## src/rtl/multicycle_controller.sv

```systemverilog
// Multi-cycle RV32I control FSM: fetch/decode/execute/memory/writeback sequencing,
// datapath strobe generation, wait-stated data memory handshake and fault reporting.
`timescale 1ns/1ps
module multicycle_controller #(
  parameter int MEM_TIMEOUT = 0,
  parameter int TIMEOUT_W   = 8
) (
  input  logic        clk,
  input  logic        reset,
  input  logic [31:0] instruction,
  input  logic        br_taken,
  input  logic        mem_ready,
  output logic        IRWEn,
  output logic        PCWEn,
  output logic        PCSel,
  output logic        ASel,
  output logic        BSel,
  output logic [2:0]  ImmSel,
  output logic [3:0]  ALUSel,
  output logic [2:0]  branch_type,
  output logic        MemReq,
  output logic        MemRW,
  output logic        MDRWEn,
  output logic        RegWEn,
  output logic [1:0]  WBSel,
  output logic        instr_retired,
  output logic        illegal_instr,
  output logic        mem_fault
);

  localparam logic [6:0] OP_R      = 7'b0110011;
  localparam logic [6:0] OP_I      = 7'b0010011;
  localparam logic [6:0] OP_LOAD   = 7'b0000011;
  localparam logic [6:0] OP_STORE  = 7'b0100011;
  localparam logic [6:0] OP_JALR   = 7'b1100111;
  localparam logic [6:0] OP_JAL    = 7'b1101111;
  localparam logic [6:0] OP_AUIPC  = 7'b0010111;
  localparam logic [6:0] OP_LUI    = 7'b0110111;
  localparam logic [6:0] OP_BRANCH = 7'b1100011;

  localparam logic [3:0] ALU_ADD   = 4'd0;
  localparam logic [3:0] ALU_SUB   = 4'd1;
  localparam logic [3:0] ALU_SLL   = 4'd2;
  localparam logic [3:0] ALU_SLT   = 4'd3;
  localparam logic [3:0] ALU_SLTU  = 4'd4;
  localparam logic [3:0] ALU_XOR   = 4'd5;
  localparam logic [3:0] ALU_SRL   = 4'd6;
  localparam logic [3:0] ALU_SRA   = 4'd7;
  localparam logic [3:0] ALU_OR    = 4'd8;
  localparam logic [3:0] ALU_AND   = 4'd9;
  localparam logic [3:0] ALU_PASSB = 4'd10;

  localparam logic [2:0] IMM_I = 3'd0;
  localparam logic [2:0] IMM_S = 3'd1;
  localparam logic [2:0] IMM_B = 3'd2;
  localparam logic [2:0] IMM_U = 3'd3;
  localparam logic [2:0] IMM_J = 3'd4;

  localparam logic [TIMEOUT_W-1:0] TO_LAST =
    TIMEOUT_W'((MEM_TIMEOUT > 0) ? MEM_TIMEOUT - 1 : 0);

  typedef enum logic [2:0] {
    S_FETCH, S_DECODE, S_EXEC, S_MEM, S_WB, S_TRAP
  } state_t;

  state_t               state, state_nxt;
  logic [31:0]          ir;
  logic [TIMEOUT_W-1:0] wait_cnt;
  logic                 illegal_q, fault_q;
  logic                 illegal_set, fault_set;

  logic [6:0] opcode;
  logic [2:0] funct3;
  logic       alt;
  logic       rd_nz;
  logic       is_r, is_i, is_load, is_store, is_jalr, is_jal, is_auipc, is_lui, is_branch;
  logic       illegal;
  logic       timeout_hit;
  logic       unused_ir_bits;

  assign opcode = ir[6:0];
  assign funct3 = ir[14:12];
  assign alt    = ir[30];
  assign rd_nz  = (ir[11:7] != 5'd0);
  assign unused_ir_bits = ^{ir[31], ir[29:15]};

  function automatic logic [3:0] alu_of(input logic [2:0] f3, input logic sub_sra);
    case (f3)
      3'b000:  alu_of = sub_sra ? ALU_SUB : ALU_ADD;
      3'b001:  alu_of = ALU_SLL;
      3'b010:  alu_of = ALU_SLT;
      3'b011:  alu_of = ALU_SLTU;
      3'b100:  alu_of = ALU_XOR;
      3'b101:  alu_of = sub_sra ? ALU_SRA : ALU_SRL;
      3'b110:  alu_of = ALU_OR;
      default: alu_of = ALU_AND;
    endcase
  endfunction

  always_comb begin
    is_r      = (opcode == OP_R);
    is_i      = (opcode == OP_I);
    is_load   = (opcode == OP_LOAD);
    is_store  = (opcode == OP_STORE);
    is_jalr   = (opcode == OP_JALR);
    is_jal    = (opcode == OP_JAL);
    is_auipc  = (opcode == OP_AUIPC);
    is_lui    = (opcode == OP_LUI);
    is_branch = (opcode == OP_BRANCH);
    illegal   = !(is_r || is_i || is_load || is_store || is_jalr || is_jal ||
                  is_auipc || is_lui || is_branch) ||
                (is_branch && (funct3[2:1] == 2'b01));
  end

  // Datapath selects depend only on IR, so they hold steady from DECODE through WB.
  always_comb begin
    ASel   = 1'b0;
    BSel   = 1'b0;
    ImmSel = IMM_I;
    ALUSel = ALU_ADD;
    WBSel  = 2'd0;
    if (is_r) begin
      ASel   = 1'b1;
      ALUSel = alu_of(funct3, alt);
    end else if (is_i) begin
      ASel   = 1'b1;
      BSel   = 1'b1;
      ALUSel = alu_of(funct3, alt && (funct3 == 3'b101));
    end else if (is_load || is_jalr) begin
      ASel   = 1'b1;
      BSel   = 1'b1;
      WBSel  = is_load ? 2'd1 : 2'd2;
    end else if (is_store) begin
      ASel   = 1'b1;
      BSel   = 1'b1;
      ImmSel = IMM_S;
    end else if (is_jal) begin
      BSel   = 1'b1;
      ImmSel = IMM_J;
      WBSel  = 2'd2;
    end else if (is_auipc) begin
      BSel   = 1'b1;
      ImmSel = IMM_U;
    end else if (is_lui) begin
      BSel   = 1'b1;
      ImmSel = IMM_U;
      ALUSel = ALU_PASSB;
    end else if (is_branch) begin
      BSel   = 1'b1;
      ImmSel = IMM_B;
    end
  end

  assign timeout_hit = (MEM_TIMEOUT > 0) && (wait_cnt == TO_LAST);

  always_comb begin
    state_nxt     = state;
    IRWEn         = 1'b0;
    PCWEn         = 1'b0;
    PCSel         = 1'b0;
    MemReq        = 1'b0;
    MemRW         = 1'b0;
    MDRWEn        = 1'b0;
    RegWEn        = 1'b0;
    instr_retired = 1'b0;
    branch_type   = 3'b010;
    illegal_set   = 1'b0;
    fault_set     = 1'b0;
    case (state)
      S_FETCH: begin
        IRWEn     = 1'b1;
        state_nxt = S_DECODE;
      end
      S_DECODE: begin
        if (illegal) begin
          illegal_set = 1'b1;
          state_nxt   = S_TRAP;
        end else begin
          state_nxt = S_EXEC;
        end
      end
      S_EXEC: begin
        if (is_branch) begin
          PCWEn         = 1'b1;
          PCSel         = br_taken;
          instr_retired = 1'b1;
          branch_type   = funct3;
          state_nxt     = S_FETCH;
        end else if (is_load || is_store) begin
          state_nxt = S_MEM;
        end else begin
          state_nxt = S_WB;
        end
      end
      S_MEM: begin
        MemReq = 1'b1;
        MemRW  = is_store;
        // A ready in the final permitted wait cycle takes priority over the timeout.
        if (mem_ready) begin
          if (is_store) begin
            PCWEn         = 1'b1;
            instr_retired = 1'b1;
            state_nxt     = S_FETCH;
          end else begin
            MDRWEn    = 1'b1;
            state_nxt = S_WB;
          end
        end else if (timeout_hit) begin
          fault_set = 1'b1;
          state_nxt = S_TRAP;
        end
      end
      S_WB: begin
        RegWEn        = rd_nz;
        PCWEn         = 1'b1;
        PCSel         = is_jal || is_jalr;
        instr_retired = 1'b1;
        state_nxt     = S_FETCH;
      end
      S_TRAP:  state_nxt = S_TRAP;
      default: state_nxt = S_FETCH;
    endcase
  end

  always_ff @(posedge clk) begin
    if (reset) begin
      state     <= S_FETCH;
      ir        <= '0;
      illegal_q <= 1'b0;
      fault_q   <= 1'b0;
      wait_cnt  <= '0;
    end else begin
      state <= state_nxt;
      if (IRWEn)       ir        <= instruction;
      if (illegal_set) illegal_q <= 1'b1;
      if (fault_set)   fault_q   <= 1'b1;
      if (state != S_MEM)  wait_cnt <= '0;
      else if (!mem_ready) wait_cnt <= wait_cnt + 1'b1;
    end
  end

  assign illegal_instr = illegal_q;
  assign mem_fault     = fault_q;

endmodule
```

## config.mk

```make
export PLATFORM = ihp-sg13g2
export DESIGN_NAME = multicycle_controller
export DESIGN_NICKNAME = d
export VERILOG_FILES = /design/src/rtl/multicycle_controller.sv
export SDC_FILE = /design/constraint.sdc
export NUM_CORES = 1
export LEC_CHECK = 0
export BUFFER_PORTS_ARGS = -buffer_cell sg13g2_buf_2
export CORE_MARGIN = 20
export CORE_UTILIZATION = 45
export CTS_CLUSTER_SIZE = 4
export DETAILED_ROUTE_END_ITERATION = 8
export GPL_TIMING_DRIVEN = 1
export PLACE_DENSITY = 0.79
export SYNTH_ARGS = -nofsm -noshare
export SYNTH_HDL_FRONTEND = slang
export SYNTH_SLANG_ARGS = --single-unit
```

## constraint.sdc

```tcl
create_clock -name clk -period 1.1 [get_ports clk]
set_input_delay 0.165 -clock clk [delete_from_list [all_inputs] [get_ports clk]]
set_output_delay 0.165 -clock clk [all_outputs]
set_load 0.01 [all_outputs]
```

# After elaboration in Yosys (flattened, before gate mapping)
# Cells that the tools add are included.
classes:
  eq_ne: 22
  muxes: 60
  reduce_logical: 18
op_table:
  columns: ["op", "n"]
  rows:
  - ["4-bit one-hot mux with 7 select lines", 2]
  - ["3-bit 2-to-1 mux", 12]
  - ["4-bit 2-to-1 mux", 7]
  - ["1-bit 2-to-1 mux", 27]
  - ["7-bit by 6-bit equality test with 1-bit output, second input constant", 3]
  - ["7-bit equality test, second input constant", 3]
  - ["2-bit 2-to-1 mux", 9]
  - ["3-bit equality test, second input constant", 5]
  - ["3-bit one-hot mux with 5 select lines", 1]
  - ["7-bit by 5-bit equality test with 1-bit output, second input constant", 2]
  - ["3-bit by 2-bit equality test with 1-bit output, second input constant", 4]
  - ["1-bit logical OR", 12]
  - ["7-bit by 2-bit equality test with 1-bit output, second input constant", 1]
  - ["3-bit by 1-bit equality test with 1-bit output, second input constant", 2]
  - ["3-bit logical NOT", 2]
  - ["5-bit nonzero test", 1]
  - ["1-bit one-hot mux with 3 select lines", 1]
  - ["2-bit by 1-bit equality test with 1-bit output, second input constant", 1]
  - ["1-bit logical AND", 2]
  - ["2-bit != test, second input constant", 1]
  - ["1-bit one-hot mux with 2 select lines", 1]
  - ["1-bit logical NOT", 1]
word_totals:
  register_bits: 35
  input_bits: 36
  wordCells: 103

# Longest topological paths before layout
# Gate-level depths: netlist of run 1.
depth:
  word_depth: 13
  ltp_mapped: 7
  ltp_nobuf: 5

# Worst setup path before layout of run 1
# Ideal clock, no wire load.
synth_path:
  path_kind: "flip-flop to output port"
  from: "register ir[2]"
  to: "output port instr_retired"
  arrival_ns: 1.045
  slack_ns: -0.110
  path_stages_with_launch: 7
  n_path_buf: 1
  cell_sequence: "dfrbpq_1 -> nor2_1 -> nand2_1 -> nor3_1 -> nand2_1 -> o21ai_1 -> buf_1"
synth_via:
  elab_chain_cells: 4
  word_cells_on_any_way: 6
  cone_classes: "eq/ne: 2; mux: 4"
synth_lines:
  columns: ["element", "line_no", "rtl"]
  rows:
  - ["from (decl)", "67", "logic [31:0] ir;"]
  - ["from (signal assigned)", "234", "if (IRWEn) ir <= instruction;"]
  - ["7-bit by 6-bit equality test with 1-bit output", "104", "is_store = (opcode == OP_STORE);"]
  - ["1-bit 2-to-1 mux (2 in a row)", null, null]
  - ["1-bit one-hot mux with 3 select lines (*)", null, null]
  - ["to (decl)", "26", "output logic instr_retired,"]
# Mark *: on every way between the ends. The rest lies on a longest branch, timed or not.

# Worst setup path after layout of run 1
layout_path:
  from: "register ir[1]"
  to: "output port PCWEn"
layout_via:
  elab_chain_cells: 4
  word_cells_on_any_way: 6
  cone_classes: "eq/ne: 2; mux: 4"
layout_lines:
  columns: ["element", "line_no", "rtl"]
  rows:
  - ["7-bit by 6-bit equality test with 1-bit output", "104", null]
  - ["1-bit 2-to-1 mux", "200", "if (is_store) begin"]
  - ["1-bit 2-to-1 mux", "199", "if (mem_ready) begin"]
  - ["1-bit one-hot mux with 3 select lines (*)", "169", "case (state)"]
  - ["to (decl)", "14", "output logic PCWEn,"]
# Marks and branches as above.

==> results of run 1 <==
-- flip-flops by register name, indices dropped and copies added, names as in the netlist --
register / cells
illegal_instr: 1
ir: 16
state: 3
-- cell families after synthesis --
family / synth area share (%)
flip-flops: 41.6
other: 0.617
AND/OR/NAND/NOR: 33.3
AO/OA/AOI/OAI: 17.3
buffers and inverters: 6.40
multiplexers: 0.771
-- worst max-delay path, stage by stage, from the launching register on --
cell      delay [ns]
dfrbpq_1        0.18
and2_2          0.12
nand2_2         0.09
nor4_2          0.15
buf_2           0.12
nor2b_1         0.03
o21ai_1         0.05
buf_2           0.12
-- cell usage in the layout, fill, tap and decap left out, drive strengths merged --
cell type   n
and3        1
nand3b      1
a21oi      27
nand3       1
nand2b     10
tielo       1
nor3        6
mux2        1
o21ai      11
buf        97
nand2      44
nor4        2
a22oi       2
nor2b       7
and2        9
or2         3
tiehi      20
dfrbpq     20
a221oi      1
a21o        2
nor2        6
or3         2
inv         8
-- routing by layer --
layer   share of wire (%)  vias up
Metal5                  0        -
Metal4                3.3        0
Metal2                 58      607
Metal3                 39       35
Metal1                  -      790
-- cell type report --
type                    instances  area [um^2]  area share, %
clock buffers                   5         72.6           2.20
inverters                       8         45.4           1.37
multi-input cells             136         1260           38.2
flip-flops and latches         20          989           29.9
tie cells                      21          152           4.62
repair buffers                 92          782           23.7
-- synth_stat cells (all sizes together) (3+ instances only) --
cell type	n
buf	8
nor2	6
nand2b	10
a21oi	27
nand2	44
nor3	6
or2	3
o21ai	11
dfrbpq	20
inv	8
and2	9
nor2b	7
-- worst min-delay path by stage --
| stage | startpoint | end | slack, ns | depth (start not counted) |
|---|---|---|---|---|
| after detailed placement | illegal_instr | illegal_instr | 0.28 | 2 |
| final | reset | ir[11] | 0.13 | 2 |
| after CTS | reset | state[2] | 0.13 | 2 |
| after floorplan | instruction[0] | ir[0] | 0.27 | 2 |
| after global routing | instruction[11] | ir[11] | 0.13 | 3 |
| after global placement | illegal_instr | illegal_instr | 0.28 | 2 |
-- power breakdown --
group	switching (W)	internal, W
sequential	0.0000276	0.00106
combinational	0.000165	0.000143
clock	0.000162	0.000167
-- stage by stage --
stage / cells / hold slack (ns)
final: 282 / 0.134
after global routing: 282 / 0.132
after CTS: 280 / 0.134
after detailed placement: 257 / 0.282
after global placement: 257 / 0.280
after floorplan: 194 / 0.271
-- repair_timing --
item,in CTS,in global routing
setup endpoints to repair,17,24
pin swaps,10,7
hold buffers,0,0
resized for setup,15,8
setup buffers,18,2
==> flow_summary_export.csv, run 1 <==
group,metric,value,unit
global_routing,grt_util_metal4,0.156,%
route,vias,1432,
route,drc,0,
global_routing,grt_max_degree,9,
floorplan,tap_cells,0,
yosys,synth_flop_cell,"dfrbpq_1",
global_routing,use_metal2,18.1,%
route,routed-wl-metal4,186,um
setup_path,crit_path_start_kind,"flip-flop",
sta,period_share,111,%
cells_and_area,utilization,67.4,%
yosys,synth_top_area_share,41.6,%
outcome,failed_checks,"setup timing",
placed_design,dp_hpwl,4280,um
power,power_density,522,nW/um^2
sta,fmax,821,MHz
cells_and_area,antenna_cells,0,
setup_path,ff2ff_setup_slack,-0.01,ns
cells_and_area,nNetsFinal,320,
sta,timing.slew.headroom,92.2,%
clock_network,numCtsBuffers,5,
cells_and_area,area_growth,40.3,%
setup_path,r2r-end,"state[0]",
yosys,synth-seq-cells,20,
sta,finalCriticalPeriod,1.22,ns
global_routing,grt_use_metal3,8.37,%
route,ant_nets,0,
global_routing,busiest_layer,"Metal2",
power,fin_total_pwr,0.00172,W
yosys,yosysTopAreaCell,"dfrbpq_1",
power,p_leak,117,nW
outcome,status,"complete, but fails checks",
setup_path,path_max_fanout,3,
yosys,syn_inst,175,
floorplan,pin_count,60,
sta,final_hold_viol_count,0,
floorplan,rows,18,
yosys,syn_area,2350,um^2
yosys,seq_area_frac_synth,41.6,%
sta,finalClockSkew,0.00533,ns
yosys,synth.distinct_cells,31,
clock_network,cts_root_buf,"buf_4",
placed_design,gp_congestion,0.509,
route,metal3_length,2160,um
route,wl_per_cell,19.7,um
setup_path,required,0.94,ns
sta,fin_setup_tns,-1.14,ns
yosys,yosys-top-cells-area,"dfrbpq_1 42%, nand2_1 13%, a21oi_1 10%",
floorplan,fp.coreArea,4900,um^2
sta,worst_pin_slew,0.195,ns
route,drt-metal2-wl,3220,um
clock_network,cts_tree,"built",
setup_path,r2r_cells,8,
route,dr.pass1.iters,4,
cells_and_area,drive_above_1_share,29.1,%
floorplan,dieHeight,112,um
setup_path,reg2reg_from,"ir[4]",
sta,grt_setup_unrepaired,"true",
route,wl,5570,um
job,max_cap_viol_count,0,
floorplan,die_area,12600,um^2
sta,slew_violations,0,
global_routing,grt_pass1_wl,8700,um
setup_path,crit_start,"ir[1]",
sta,fin_ws,-0.117,ns
clock_network,clock_path_buffers,2,
clock_network,h-tree-depth,2,
power,vdd_drop_max,7.18,mV
cells_and_area,nFillCells,262,
setup_path,arrival,1.05,ns
clock_network,clk_latency,0.19,ns
sta,fanout_violations,0,
global_routing,grt_usage,6.31,%
clock_network,clk_pin_slew,0.04,ns
cells_and_area,fin_area,3300,um^2
yosys,yosys_warnings,1,
placed_design,detailedPlace.worstSlack,0.00889,ns
route,via_per_inst,5.08,
floorplan,fp.dieW,112,um
setup_path,end_kind,"output port",
yosys,synth.avg_cell_area,13.4,um^2
placed_design,port_buffers,42,
global_routing,antenna_found_initial,0,
floorplan,initial_core_util,48.0,%
setup_path,crit_end,"PCWEn",
clock_network,clock-sinks,20,
setup_path,worstSetupPathType,"flip-flop to output port",
global_routing,grt_overflow_total,0,
global_routing,grt_pass1_vias,1481,
hold_path,hp-class,"input pin to flip-flop",
placed_design,placed_cell_area,3010,um^2
sta,setup_viol,18,
route,drtIter0Drc,86,
Power figures use the tool's default switching activity.
==> run 2: changes to the inputs <==
==> config.mk (replaced) <==
export PLATFORM = ihp-sg13g2
export DESIGN_NAME = multicycle_controller
export DESIGN_NICKNAME = d
export VERILOG_FILES = /design/src/rtl/multicycle_controller.sv
export SDC_FILE = /design/constraint.sdc
export NUM_CORES = 1
export LEC_CHECK = 0
export ABC_AREA = 1
export CORE_MARGIN = 20
export CORE_UTILIZATION = 40
export CTS_CLUSTER_SIZE = 4
export DETAILED_ROUTE_END_ITERATION = 8
export DONT_BUFFER_PORTS = 1
export GPL_TIMING_DRIVEN = 1
export PLACE_DENSITY = 0.59
export SYNTH_ARGS = -nofsm -noshare
export SYNTH_HDL_FRONTEND = slang
export SYNTH_SLANG_ARGS = --single-unit
==> flow_summary_export.csv, run 2 <==
group,metric,value,unit
setup_path,required,0.94,ns
route,drc,0,
floorplan,pin_count,60,
sta,final_hold_viol_count,0,
setup_path,arrival,1.01,ns
floorplan,fp.coreArea,4960,um^2
cells_and_area,regMostFlops,"ir",
clock_network,clock_path_buffers,2,
sta,fmax,849,MHz
power,p_leak,146,nW
outcome,failed_checks,"setup timing",
global_routing,grt_max_degree,9,
route,drtIter0Drc,53,
setup_path,worstSetupPathType,"flip-flop to output port",
cells_and_area,utilization,53.9,%
job,max_cap_viol_count,0,
global_routing,antenna_found_initial,0,
cells_and_area,final_common_cell,"buf_1",
floorplan,rows,18,
route,via_per_inst,5.17,
route,vias,1137,
sta,fanout_violations,0,
sta,fin_setup_tns,-0.463,ns
cells_and_area,largest_register_ffs,16,
sta,setup_viol,12,
clock_network,clock-sinks,20,
route,metal3_length,2170,um
yosys,synthXorXnorAreaFrac,0,%
route,wl,4660,um
floorplan,dieHeight,113,um
global_routing,grt_pass1_vias,1140,
hold_path,hp-class,"input pin to flip-flop",
cells_and_area,drive_above_1_share,23.2,%
yosys,synth_flop_cell,"dfrbpq_1",
sta,fin_ws,-0.0773,ns
power,fin_total_pwr,0.00188,W
yosys,syn_inst,166,
global_routing,grt_usage,5.23,%
clock_network,cts_tree,"built",
sta,finalClockSkew,0.000969,ns
yosys,seq_area_frac_synth,45.5,%
global_routing,grt_pass1_wl,7060,um
floorplan,tap_cells,0,
setup_path,path_max_fanout,3,
clock_network,h-tree-depth,2,
cells_and_area,area_growth,24.2,%
route,wl_per_cell,21.2,um
clock_network,hold_buffers,0,
yosys,synth.distinct_cells,20,
yosys,synthSimpleGateAreaFrac,24.4,%
placed_design,placed_cell_area,2340,um^2
clock_network,numCtsBuffers,5,
outcome,status,"complete, but fails checks",
cells_and_area,regArea,989,um^2
placed_design,gp_congestion,0.501,
sta,slew_violations,0,
power,power_density,703,nW/um^2
global_routing,grt_overflow_total,0,
clock_network,clk_latency,0.19,ns
yosys,syn_area,2150,um^2
sta,grt_setup_unrepaired,"true",
clock_network,cts_root_buf,"buf_4",
yosys,synth_comb_area_leader,"simple AND/OR/NAND/NOR gates",
sta,timing.slew.headroom,91.2,%
floorplan,initial_core_util,43.4,%
placed_design,dp_hpwl,3680,um
placed_design,port_buffers,0,
yosys,yosysMostFrequentCell,"inv_1",
route,drt-metal2-wl,2370,um
floorplan,fp.dieW,113,um
route,dr.pass1.iters,4,
sta,period_share,107,%
route,top_layer,"Metal4",
cells_and_area,nFillCells,326,
yosys,synth_common_cells,"30 x inv_1, 24 x o21ai_1, 21 x a21oi_1, 20 x dfrbpq_1, 18 x nor2_1",
cells_and_area,antenna_cells,0,
sta,worst_pin_slew,0.221,ns
cells_and_area,layout_common_cells,"28 x buf_1, 24 x inv_1, 24 x o21ai_1",
yosys,yosys-top-cells-area,"dfrbpq_1 45%, o21ai_1 10%, a21oi_1 8.8%",
yosys,yosysTopAreaCell,"dfrbpq_1",
yosys,yosys_warnings,1,
cells_and_area,fin_area,2670,um^2
yosys,synth-seq-cells,20,
power,vdd_drop_max,3.92,mV
clock_network,clk_pin_slew,0.04,ns
yosys,synth-compound-area-share,19.0,%
cells_and_area,multi_input_area,987,um^2
sta,finalCriticalPeriod,1.18,ns
yosys,synth.avg_cell_area,13.0,um^2
setup_path,crit_path_start_kind,"flip-flop",
yosys,synth_top_area_share,45.5,%
floorplan,die_area,12900,um^2
route,routed-wl-metal4,115,um
cells_and_area,nNetsFinal,258,
setup_path,end_kind,"output port",
route,ant_nets,0,
yosys,synth_mux_area_share,0,%
[run 2: cell type report]
type,instances,area share [%]
sequential,20,37.0
inverter,32,7.19
timing repair buffer,36,10.5
multi-input combinational,106,36.9
tie,21,5.70
clock buffer,5,2.71
[run 2: worst paths after layout]
check / startpoint / to / slack, ns / cells after the start
setup reg to reg: ir[1] / state[0] / 0 / 13
hold / removal: reset / illegal_instr / 0.03 / 1
setup / recovery: ir[1] / ALUSel[1] / -0.08 / 9
hold reg to reg: ir[9] / ir[9] / 0.29 / 2
[run 2: routing by layer]
layer   vias to the layer above  GRT usage, %
Metal3                       28          8.19
Metal4                        0        0.0382
Metal1                      632             -
Metal2                      477          13.3
Metal5                        -             0
[run 2: what timing repair did]
action,in CTS,in global routing
setup buffers,18,7
gates resized for setup,19,12
gates cloned,0,0
endpoints found under the setup margin,13,25
pin swaps,13,11
[run 2: cell families after synthesis]
| kind of cell | Yosys count |
|---|---|
| simple gates | 61 |
| compound gates | 45 |
| buf+inv | 38 |
| flops | 20 |
| other cells | 2 |
[run 2: where the power goes]
part	switching [W]	internal (W)	total, W
Clock	0.000153	0.000167	0.000320
Sequential	0.0000507	0.00115	0.00120
Combinational	0.000231	0.000130	0.000361
[run 2: critical path: stages (launching register included)]
cell	delay [ns]
dfrbpq_2	0.19
nand2_2	0.06
inv_2	0.03
nand2_2	0.05
nor2_2	0.08
buf_2	0.10
inv_2	0.03
nor2_2	0.06
inv_2	0.04
o21ai_1	0.18
[run 2: through the flow]
step	hold slack, ns	std cells	worst slack (ns)
floorplan	0.218	185	0.0134
global placement	0.222	191	0.0882
detailed placement	0.224	191	0.0612
CTS	0.0218	214	-0.0679
global route	0.00851	220	-0.165
finish	0.0251	220	-0.0773
==> run 3: changes to the inputs <==
--- a/config.mk
+++ b/config.mk
@@ -8,11 +8,12 @@
 export ABC_AREA = 1
 export CORE_MARGIN = 20
 export CORE_UTILIZATION = 40
+export CTS_BUF_LIST = sg13g2_buf_8
 export CTS_CLUSTER_SIZE = 4
 export DETAILED_ROUTE_END_ITERATION = 8
 export DONT_BUFFER_PORTS = 1
 export GPL_TIMING_DRIVEN = 1
-export PLACE_DENSITY = 0.59
+export PLACE_DENSITY = 0.57
 export SYNTH_ARGS = -nofsm -noshare
 export SYNTH_HDL_FRONTEND = slang
 export SYNTH_SLANG_ARGS = --single-unit
==> constraint.sdc (replaced) <==
create_clock -name clk -period 1.55 [get_ports clk]
set_input_delay 0.2325 -clock clk [delete_from_list [all_inputs] [get_ports clk]]
set_output_delay 0.2325 -clock clk [all_outputs]
set_load 0.01 [all_outputs]
==> flow_summary_export.csv, run 3 (synthesis gave the netlist of run 2 again) <==
group,metric,value,unit
job,max_cap_viol_count,0,
route,dr.pass1.iters,4,
cells_and_area,nNetsFinal,230,
global_routing,grt_pass1_wl,6680,um
route,wl_per_cell,22.4,um
outcome,status,"finished clean",
clock_network,cts_root_buf,"buf_8",
global_routing,grt_max_degree,9,
power,fin_total_pwr,0.00143,W
cells_and_area,antenna_cells,0,
setup_path,path_max_fanout,4,
clock_network,cts_tree,"built",
clock_network,numCtsBuffers,5,
sta,finalCriticalPeriod,1.36,ns
clock_network,clk_latency,0.14,ns
placed_design,port_buffers,0,
floorplan,initial_core_util,43.4,%
sta,fanout_violations,0,
clock_network,clock-sinks,20,
setup_path,worstSetupPathType,"flip-flop to output port",
sta,slew_violations,0,
clock_network,clk_pin_slew,0.02,ns
global_routing,antenna_found_initial,0,
cells_and_area,layout_common_cells,"30 x inv_1, 24 x o21ai_1, 21 x a21oi_1",
route,via_per_inst,5.31,
cells_and_area,regMostFlops,"ir",
sta,worst_pin_slew,0.229,ns
sta,fin_setup_tns,0,ns
route,wl,4300,um
floorplan,die_area,12900,um^2
sta,fmax,733,MHz
global_routing,grt_usage,4.91,%
hold_path,hp-class,"input pin to flip-flop",
setup_path,crit_path_start_kind,"flip-flop",
clock_network,h-tree-depth,2,
cells_and_area,fin_area,2430,um^2
sta,period_share,88.0,%
floorplan,fp.dieW,113,um
floorplan,rows,18,
setup_path,arrival,1.13,ns
setup_path,required,1.32,ns
cells_and_area,final_common_cell,"inv_1",
power,vdd_drop_max,4.64,mV
power,power_density,590,nW/um^2
sta,finalClockSkew,0.00102,ns
global_routing,grt_pass1_vias,1069,
global_routing,busiest_layer,"Metal2",
route,drtIter0Drc,45,
clock_network,cts_resized,0,
placed_design,gp_congestion,0.496,
setup_path,end_kind,"output port",
sta,holdWs,0.148,ns
route,drc,0,
floorplan,fp.coreArea,4960,um^2
route,vias,1019,
global_routing,use_metal2,11.6,%
power,p_leak,164,nW
cells_and_area,drive_above_1_share,9.90,%
cells_and_area,area_growth,12.7,%
clock_network,clock_path_buffers,2,
sta,timing.slew.headroom,90.8,%
route,ant_nets,0,
sta,grt_setup_unrepaired,"false",
floorplan,tap_cells,0,
placed_design,placed_cell_area,2310,um^2
clock_network,cts_setup_buffers,0,
cells_and_area,largest_register_ffs,16,
cells_and_area,utilization,48.9,%
global_routing,grt_use_metal3,8.41,%
global_routing,grt_util_metal4,0.0382,%
floorplan,dieHeight,113,um
floorplan,pin_count,60,
global_routing,grt_overflow_total,0,
sta,final_hold_viol_count,0,
placed_design,dp_hpwl,3700,um
clock_network,hold_buffers,0,
sta,setup_viol,0,
## run 3: cell count changes in the layout (fill, tap and decap cells not counted), sizes merged
cell	delta
buf	-28
## run 3: stage by stage
| step | setup WS, ns | cells |
|---|---|---|
| 2_1_floorplan | 0.396 | 185 |
| 3_3_place_gp | 0.341 | 187 |
| 3_5_place_dp | 0.320 | 187 |
| 4_1_cts | 0.162 | 192 |
| 5_1_grt | 0.0360 | 192 |
| 6_report | 0.186 | 192 |
## run 3: final timing paths
path | start | end | slack (ns) | cells past startpoint
setup / recovery | ir[1] | instr_retired | 0.19 | 10
hold / removal | reset | state[1] | 0.15 | 1
setup reg to reg | state[2] | ir[12] | 0.48 | 6
hold reg to reg | ir[11] | ir[11] | 0.29 | 2
## run 3: per-layer routing
layer | vias up | wire length (um)
Metal4 | 0 | 74
Metal1 | 578 | -
Metal5 | - | 0
Metal2 | 420 | 2130
Metal3 | 21 | 2090
## run 3: area by class of cell
| cell class | instances | area, um^2 |
|---|---|---|
| inverter | 32 | 181 |
| clock buffer | 5 | 118 |
| multi-input combinational | 106 | 934 |
| fill | 322 | 2540 |
| sequential | 20 | 980 |
| timing repair buffer | 8 | 61.7 |
| tie | 21 | 152 |
## run 3: critical path, stage by stage (launching register included)
cell and delay (ns):
dfrbpq_1 0.20, nand2_2 0.05, inv_1 0.04, nand2_2 0.06, nor2_2 0.09, nand2_2 0.09, nor2_2 0.07, inv_1 0.05
nor2_1 0.14, nand2_1 0.08, nand3_1 0.12
## run 3: power breakdown
| group | switching, W | internal, W | total (W) |
|---|---|---|---|
| Clock | 0.000127 | 0.000237 | 0.000365 |
| Combinational | 0.000146 | 0.0000709 | 0.000217 |
| Sequential | 0.0000400 | 0.000811 | 0.000851 |
| Total | 0.000314 | 0.00112 | 0.00143 |
